--- src/rtl/glyph_bitmap_rom.sv ---
// glyph_bitmap_rom
// 1-bit-wide bitmap ROM of 32x32-pixel seven-segment glyphs for the VGA overlay.
// CONTENT selects the glyph set: hex score digits, "PLAYEr 1" or "PLAYEr 2".
// Pixels are computed from a segment table, so no init file is needed.
// Read latency is one cycle; only the output pixel is registered.

module glyph_bitmap_rom #(
  parameter int CONTENT    = 0,
  parameter int GLYPH_BITS = (CONTENT == 0) ? 4 : 3,
  parameter int ADDR_W     = 10 + GLYPH_BITS
) (
  input  logic              clka,
  input  logic              rsta,
  input  logic [ADDR_W-1:0] addra,
  output logic              douta
);

  // Address fields: {row, glyph, col}
  logic [4:0]            w_row;
  logic [4:0]            w_col;
  logic [GLYPH_BITS-1:0] w_glyph;
  logic [3:0]            w_glyphIdx;
  logic [6:0]            w_seg;

  logic w_rowA, w_rowUpper, w_rowG, w_rowLower, w_rowD;
  logic w_colLeft, w_colMid, w_colRight;
  logic w_lit;

  logic r_pixel;

  assign w_row   = addra[ADDR_W-1 -: 5];
  assign w_glyph = addra[5 +: GLYPH_BITS];
  assign w_col   = addra[4:0];

  // Widen the glyph index to 4 bits so one table serves every content set
  always_comb begin
    w_glyphIdx = '0;
    w_glyphIdx[GLYPH_BITS-1:0] = w_glyph;
  end

  // Glyph-to-segment-code table, seg = {g,f,e,d,c,b,a}
  always_comb begin
    w_seg = 7'h00;
    if (CONTENT == 0) begin
      case (w_glyphIdx)
        4'h0: w_seg = 7'h3F;
        4'h1: w_seg = 7'h06;
        4'h2: w_seg = 7'h5B;
        4'h3: w_seg = 7'h4F;
        4'h4: w_seg = 7'h66;
        4'h5: w_seg = 7'h6D;
        4'h6: w_seg = 7'h7D;
        4'h7: w_seg = 7'h07;
        4'h8: w_seg = 7'h7F;
        4'h9: w_seg = 7'h6F;
        4'hA: w_seg = 7'h77;
        4'hB: w_seg = 7'h7C;
        4'hC: w_seg = 7'h39;
        4'hD: w_seg = 7'h5E;
        4'hE: w_seg = 7'h79;
        default: w_seg = 7'h71;
      endcase
    end else begin
      case (w_glyphIdx)
        4'h0: w_seg = 7'h73;
        4'h1: w_seg = 7'h38;
        4'h2: w_seg = 7'h77;
        4'h3: w_seg = 7'h6E;
        4'h4: w_seg = 7'h79;
        4'h5: w_seg = 7'h50;
        4'h6: w_seg = 7'h00;
        4'h7: w_seg = (CONTENT == 2) ? 7'h5B : 7'h06;
        default: w_seg = 7'h00;
      endcase
    end
  end

  // Row and column bands that the seven segments occupy
  assign w_rowA     = (w_row >= 5'd2)  && (w_row <= 5'd5);
  assign w_rowUpper = (w_row >= 5'd6)  && (w_row <= 5'd13);
  assign w_rowG     = (w_row >= 5'd14) && (w_row <= 5'd17);
  assign w_rowLower = (w_row >= 5'd18) && (w_row <= 5'd25);
  assign w_rowD     = (w_row >= 5'd26) && (w_row <= 5'd29);
  assign w_colLeft  = (w_col >= 5'd4)  && (w_col <= 5'd7);
  assign w_colMid   = (w_col >= 5'd8)  && (w_col <= 5'd23);
  assign w_colRight = (w_col >= 5'd24) && (w_col <= 5'd27);

  assign w_lit = (w_seg[0] && w_rowA     && w_colMid)   ||
                 (w_seg[1] && w_rowUpper && w_colRight) ||
                 (w_seg[2] && w_rowLower && w_colRight) ||
                 (w_seg[3] && w_rowD     && w_colMid)   ||
                 (w_seg[4] && w_rowLower && w_colLeft)  ||
                 (w_seg[5] && w_rowUpper && w_colLeft)  ||
                 (w_seg[6] && w_rowG     && w_colMid);

  // Register the pixel; reset forces background regardless of address
  always_ff @(posedge clka) begin
    if (rsta) begin
      r_pixel <= 1'b0;
    end else begin
      r_pixel <= w_lit;
    end
  end

  assign douta = r_pixel;

endmodule

--- config.mk ---
export PLATFORM = asap7
export DESIGN_NAME = glyph_bitmap_rom
export DESIGN_NICKNAME = d
export VERILOG_FILES = /design/src/rtl/glyph_bitmap_rom.sv
export SDC_FILE = /design/constraint.sdc
export NUM_CORES = 1
export LEC_CHECK = 0
export BUFFER_PORTS_ARGS = -buffer_cell BUFx4_ASAP7_75t_R
export CELL_PAD_IN_SITES_DETAIL_PLACEMENT = 1
export CELL_PAD_IN_SITES_GLOBAL_PLACEMENT = 1
export CORE_AREA = 0.5 0.5 4.6 4.8
export CORNER = TC
export CTS_CLUSTER_SIZE = 24
export DETAILED_ROUTE_END_ITERATION = 12
export DIE_AREA = 0 0 5.1 5.3
export PLACE_DENSITY = 0.94
export SLEW_MARGIN = 20
export SYNTH_ARGS = -nofsm -noshare
export SYNTH_HDL_FRONTEND = slang
export SYNTH_SLANG_ARGS = --single-unit
export TNS_END_PERCENT = 30
--- constraint.sdc ---
# times in ps, capacitances in fF
create_clock -name clka -period 260 [get_ports clka]
set_input_delay 13 -clock clka [delete_from_list [all_inputs] [get_ports clka]]
set_output_delay 13 -clock clka [all_outputs]
set_load 10 [all_outputs]
==> metrics, run 1 <==
maximum vdd drop between 0.001 and 0.0015 V; category of the worst setup path capture point flip-flop; overall routed net length 120 um; antenna diode count 0; leftover overflow at the end of global routing 0; Die Span Y roughly 5.3 um; cell accounting for the most synthesized area OR3x1_ASAP7_75t_R; CTS-repair resized insts 0; f_max roughly 4800 MHz; footprint of the multi-input gates 4.91 um2; via count of the first global-routing pass about 530; number of setup buffers added after CTS 0; Final GP Congestion a little under 0.5; average cell area after synthesis between 0.1 and 0.15 um2; number of nets in the synthesized netlist 75; final worst-path cycle share 79.7%; Min-Delay Path Class input pin to flip-flop; Post-DRT Antenna Nets 0; routed vias 550; Detail Placement HPWL 105 um; post-route cell area ~7.8 um2; Post-DP Area about 8 um2; yosys synthesis warning count 1; result of the run finished clean; pwr/cell area between 4000 and 5000 nW/um2; transition at the pin with the smallest max-transition slack 32.2 ps; I/O pin count 17; hold bufs inserted after CTS 0; final-report setup violation count 0; Synth cell types 25; routed via count divided by cell count approximately 5.6; fin cells 99; drc violations 0; max-cap check violation count 0; Starting DRT DRC Count 3; setup repair after global routing missed its margin no; sequential cell area fraction in the yosys report ~4.8%; wire length of the first global-routing pass between 200 and 250 um; Reg clk slew, reported paths ~0.15 ps; post-synthesis cell count just under 60; register bit count reported by yosys 1; Critical Setup Path Class input pin to flip-flop; Hold Fails Final Rpt 0; effective utilization at floorplan a little under two fifths; Max Fanout on Critical Path 3; area of the die ~27 um2; Die W between 5 and 6 um; Post-Route Setup TNS 0 ps; cell count after placement 99; Max transition margin approximately 90%; Routed WL per cell 1.21 um; final cell utilization of the core between 40 and 50%; Site Rows 15; filler instances 126; Port Buffers 13; arrival time reported for the critical path endpoint just over 200 ps; startpoint types input pin; fraction of final layout cells with drive strength greater than 1 a little under half; first-pass iteration count of the detailed router 2; overall global routing resource usage about 6.0%; leakage power summed over all cells 6.39 nW; post-route total power 0.0000321 W; maximum number of pins on one net before global-route repair 13; shortest clock period the worst path allows after layout just over 200 ps; Synth top area share slightly above 10%; Max Slew Vio Count 0; Final Net Count 87; core area 16.4 um2; synthesis-to-layout area growth 28.5%; Reg area 0.292 um2; number of flip-flops under the largest register name 1; synthesized area 6.08 um2; Synth area leaders OR3x1_ASAP7_75t_R (10%), AND3x1_ASAP7_75t_R (8.6%), AO21x1_ASAP7_75t_R (5.8%); worst endpoint required time around 250 ps
-- report_power, final --
part	internal [W]	switching (W)
clock	0	0
sequential	0.00000528	0.0000000984
combinational	0.0000142	0.0000125
-- stage by stage --
step | worst slack (ps) | hold WS [ps]
6_report | 52.8 | 44.2
5_1_grt | 47.1 | 45.8
4_1_cts | 52.6 | 44.4
3_5_place_dp | 52.7 | 44.5
3_3_place_gp | 53.8 | 44.1
2_1_floorplan | 75.3 | 20.9
-- cell usage after synthesis --
cell,number
AND4x2_ASAP7_75t_R,1
AO221x2_ASAP7_75t_R,1
OR2x2_ASAP7_75t_R,2
XNOR2x1_ASAP7_75t_R,1
XNOR2x2_ASAP7_75t_R,2
MAJx2_ASAP7_75t_R,1
OA21x2_ASAP7_75t_R,2
AO33x2_ASAP7_75t_R,1
AO21x1_ASAP7_75t_R,4
BUFx8_ASAP7_75t_R,1
OR4x1_ASAP7_75t_R,2
NAND2x2_ASAP7_75t_R,1
INVx2_ASAP7_75t_R,1
OR3x1_ASAP7_75t_R,7
AND3x1_ASAP7_75t_R,6
OA211x2_ASAP7_75t_R,2
AND2x2_ASAP7_75t_R,2
DFFHQNx1_ASAP7_75t_R,1
NOR2x1_ASAP7_75t_R,3
XOR2x2_ASAP7_75t_R,2
INVx4_ASAP7_75t_R,1
INVx1_ASAP7_75t_R,6
NAND2x1_ASAP7_75t_R,4
BUFx6f_ASAP7_75t_R,2
AND4x1_ASAP7_75t_R,3
-- layout by cell type, fill, tap and decap left out, drive strengths merged --
cell type  instances
XNOR2              3
BUF               13
NOR2               3
AO21               4
NAND2              5
OA21               2
AO221              1
XOR2               2
AND4               4
OR2                2
MAJ                1
INV                8
OR3                7
DFFHQN             1
AND3               6
OR4                2
AO33               1
AND2               2
OA211              2
-- critical path, cell delays in order --
cell and delay [ps]:
BUFx4_ASAP7_75t_R 24, AND2x2_ASAP7_75t_R 25, XNOR2x1_ASAP7_75t_R 20, AND2x2_ASAP7_75t_R 21, OA211x2_ASAP7_75t_R 36, OR4x1_ASAP7_75t_R 38, OA21x2_ASAP7_75t_R 24
-- worst paths after layout --
path	slack, ps	start	endpoint	cells after the start
setup / recovery	53	addra[10]	douta	7
hold / removal	44	rsta	douta	3
-- layout make-up --
class,count,share of cell area (%)
tap,30,11.2
inverter,8,5.22
multi-input combinational,47,62.9
timing repair buffer,13,17.0
sequential,1,3.73
-- logic make-up after synthesis --
logic type / after synthesis / synth area share [%]
XOR/XNOR: 5 / 13.4
buffers and inverters: 11 / 14.4
AO/OA/AOI/OAI: 10 / 18.0
adder cells (fa/ha/maj): 1 / 2.16
flip-flops: 1 / 4.80
AND/OR/NAND/NOR: 31 / 47.2
-- metal layers --
metal	vias up	global-route usage, %	routed length (um)
M1	228	-	-
M2	287	14.5	47
M3	26	12.1	58
M4	9	0.531	7
M5	0	1.66	7
M6	0	0	0
M7	-	0	0
No activity file was read; power rests on OpenSTA's default activity.
==> run 2, diff against run 1 <==
- CORE_AREA: 0.5 0.5 4.6 4.8 -> not set
- CORE_MARGIN: not set -> 0.5
- CORE_UTILIZATION: not set -> 32
- DIE_AREA: 0 0 5.1 5.3 -> not set
- PLACE_DENSITY: 0.94 -> 0.87
- clock period: 260 -> 180 ps (I/O delays scaled with it)
==> metrics, run 2 (synthesis gave the netlist of run 1 again) <==
Post-Route Setup TNS -8.73 ps; setup repair after global routing missed its margin yes; Worst Setup Slack post-DPL -24.4 ps; critical-path cell list BUFx12f, AND2x4, AND3x1, OR2x2, AO221x2, AND4x1, OA21x2; Max Slew Vio Count 0; Site Rows 15; antenna diode count 0; core area 17.3 um2; first-pass iteration count of the detailed router 2; routed vias roughly 620; area of the die approximately 29 um2; wire length of the first global-routing pass ~260 um; final worst-path cycle share 105%; Critical Path Max Stage Delay approximately 32 ps; transition at the pin with the smallest max-transition slack around 30 ps; Die Span Y between 5 and 6 um; cell count after placement between 100 and 150; most frequent cells in the layout BUFx3_ASAP7_75t_R (11), OR3x1_ASAP7_75t_R (7), AND3x1_ASAP7_75t_R (6), BUFx4f_ASAP7_75t_R (5), BUFx4_ASAP7_75t_R (5); Max Fanout on Critical Path 3; arrival time reported for the critical path endpoint between 150 and 200 ps; shortest clock period the worst path allows after layout between 150 and 200 ps; category of the worst setup path capture point flip-flop; master of the slowest instance on the critical path AO221x2_ASAP7_75t_R; Reg clk slew, reported paths ~0.20 ps; effective utilization at floorplan roughly a third; Routed WL per cell 1.39 um; leading cell type in the layout, fill and taps excluded BUFx3_ASAP7_75t_R; Hold Fails Final Rpt 0; Critical Setup Path Class input pin to flip-flop; overall routed net length ~160 um; final-report setup violation count 1; Min-Delay Path Class input pin to flip-flop; leftover overflow at the end of global routing 0; fraction of final layout cells with drive strength greater than 1 between 50% and 60%; maximum number of pins on one net before global-route repair 7; CP Buf/Inv Count 1; worst endpoint required time 162 ps; maximum vdd drop around 0.0022 V; I/O pin count 17; synthesis-to-layout area growth 61.6%; final hold slack roughly 41 ps; worst setup slack after layout -8.73 ps; routed via count divided by cell count around 5.5; Port Buffers 13; hold bufs inserted after CTS 0; f_max between 5000 and 6000 MHz; number of flip-flops under the largest register name 1; fin cells ~110; result of the run finished, violations left; Final Net Count approximately 100; post-route total power roughly 0.000059 W; Post-DRT Antenna Nets 0; Final GP Congestion 0.504; family with the most delay on the worst path simple AND/OR/NAND/NOR gates; Max transition margin 90.5%; violated checks negative setup slack; via count of the first global-routing pass 615; leakage power summed over all cells just over 9 nW; overall global routing resource usage between 7 and 8%; pwr/cell area between 6000 and 7000 nW/um2; drc violations 0; Starting DRT DRC Count 7; startpoint types input pin; Detail Placement HPWL 131 um; Die W 5.36 um; max-cap check violation count 0
-- run 2: changes by cell type in the layout (fill, tap and decap cells not counted), sizes merged --
cell,before,now
BUF,13,27
-- run 2: stage by stage --
stage / area, um2 / util, %
2_1_floorplan: 6.20 / -
3_3_place_gp: 8.92 / 51.6
3_5_place_dp: 8.92 / 51.6
4_1_cts: 9.80 / 56.7
5_1_grt: 9.83 / 56.9
6_report: 9.83 / 56.9
-- run 2: area by class of cell --
| type | count | area, um2 |
|---|---|---|
| fill | 136 | 7.45 |
| inverter | 8 | 0.467 |
| multi-input combinational | 47 | 5.03 |
| timing repair buffer | 27 | 3.16 |
| sequential | 1 | 0.292 |
| tap | 30 | 0.875 |
-- run 2: power by group --
group          internal (W)  switching [W]
Combinational     0.0000303      0.0000211
Clock                     0              0
Sequential       0.00000762    0.000000146
-- run 2: worst paths after layout --
check	cells past startpoint	end	startpoint
setup / recovery	7	douta	addra[11]
hold / removal	3	douta	rsta
-- run 2: layer usage --
| metal | vias to the layer above | wire length [um] | share of wire (%) | GRT usage, % |
|---|---|---|---|---|
| M1 | 255 | - | - | - |
| M2 | 326 | 56 | 36 | 14.9 |
| M3 | 30 | 86 | 55 | 17.5 |
| M4 | 7 | 10 | 6.4 | 0.762 |
| M5 | 0 | 4 | 2.5 | 0.790 |
| M6 | 0 | 0 | 0 | 0 |
| M7 | - | 0 | 0 | 0 |
-- run 2: what timing repair did --
| action | 4_1_cts | 5_1_grt |
|---|---|---|
| endpoints found under the setup margin | 1 | 1 |
| setup buffers | 2 | 0 |
| gates resized for setup | 22 | 1 |
| pin swaps | 10 | 5 |
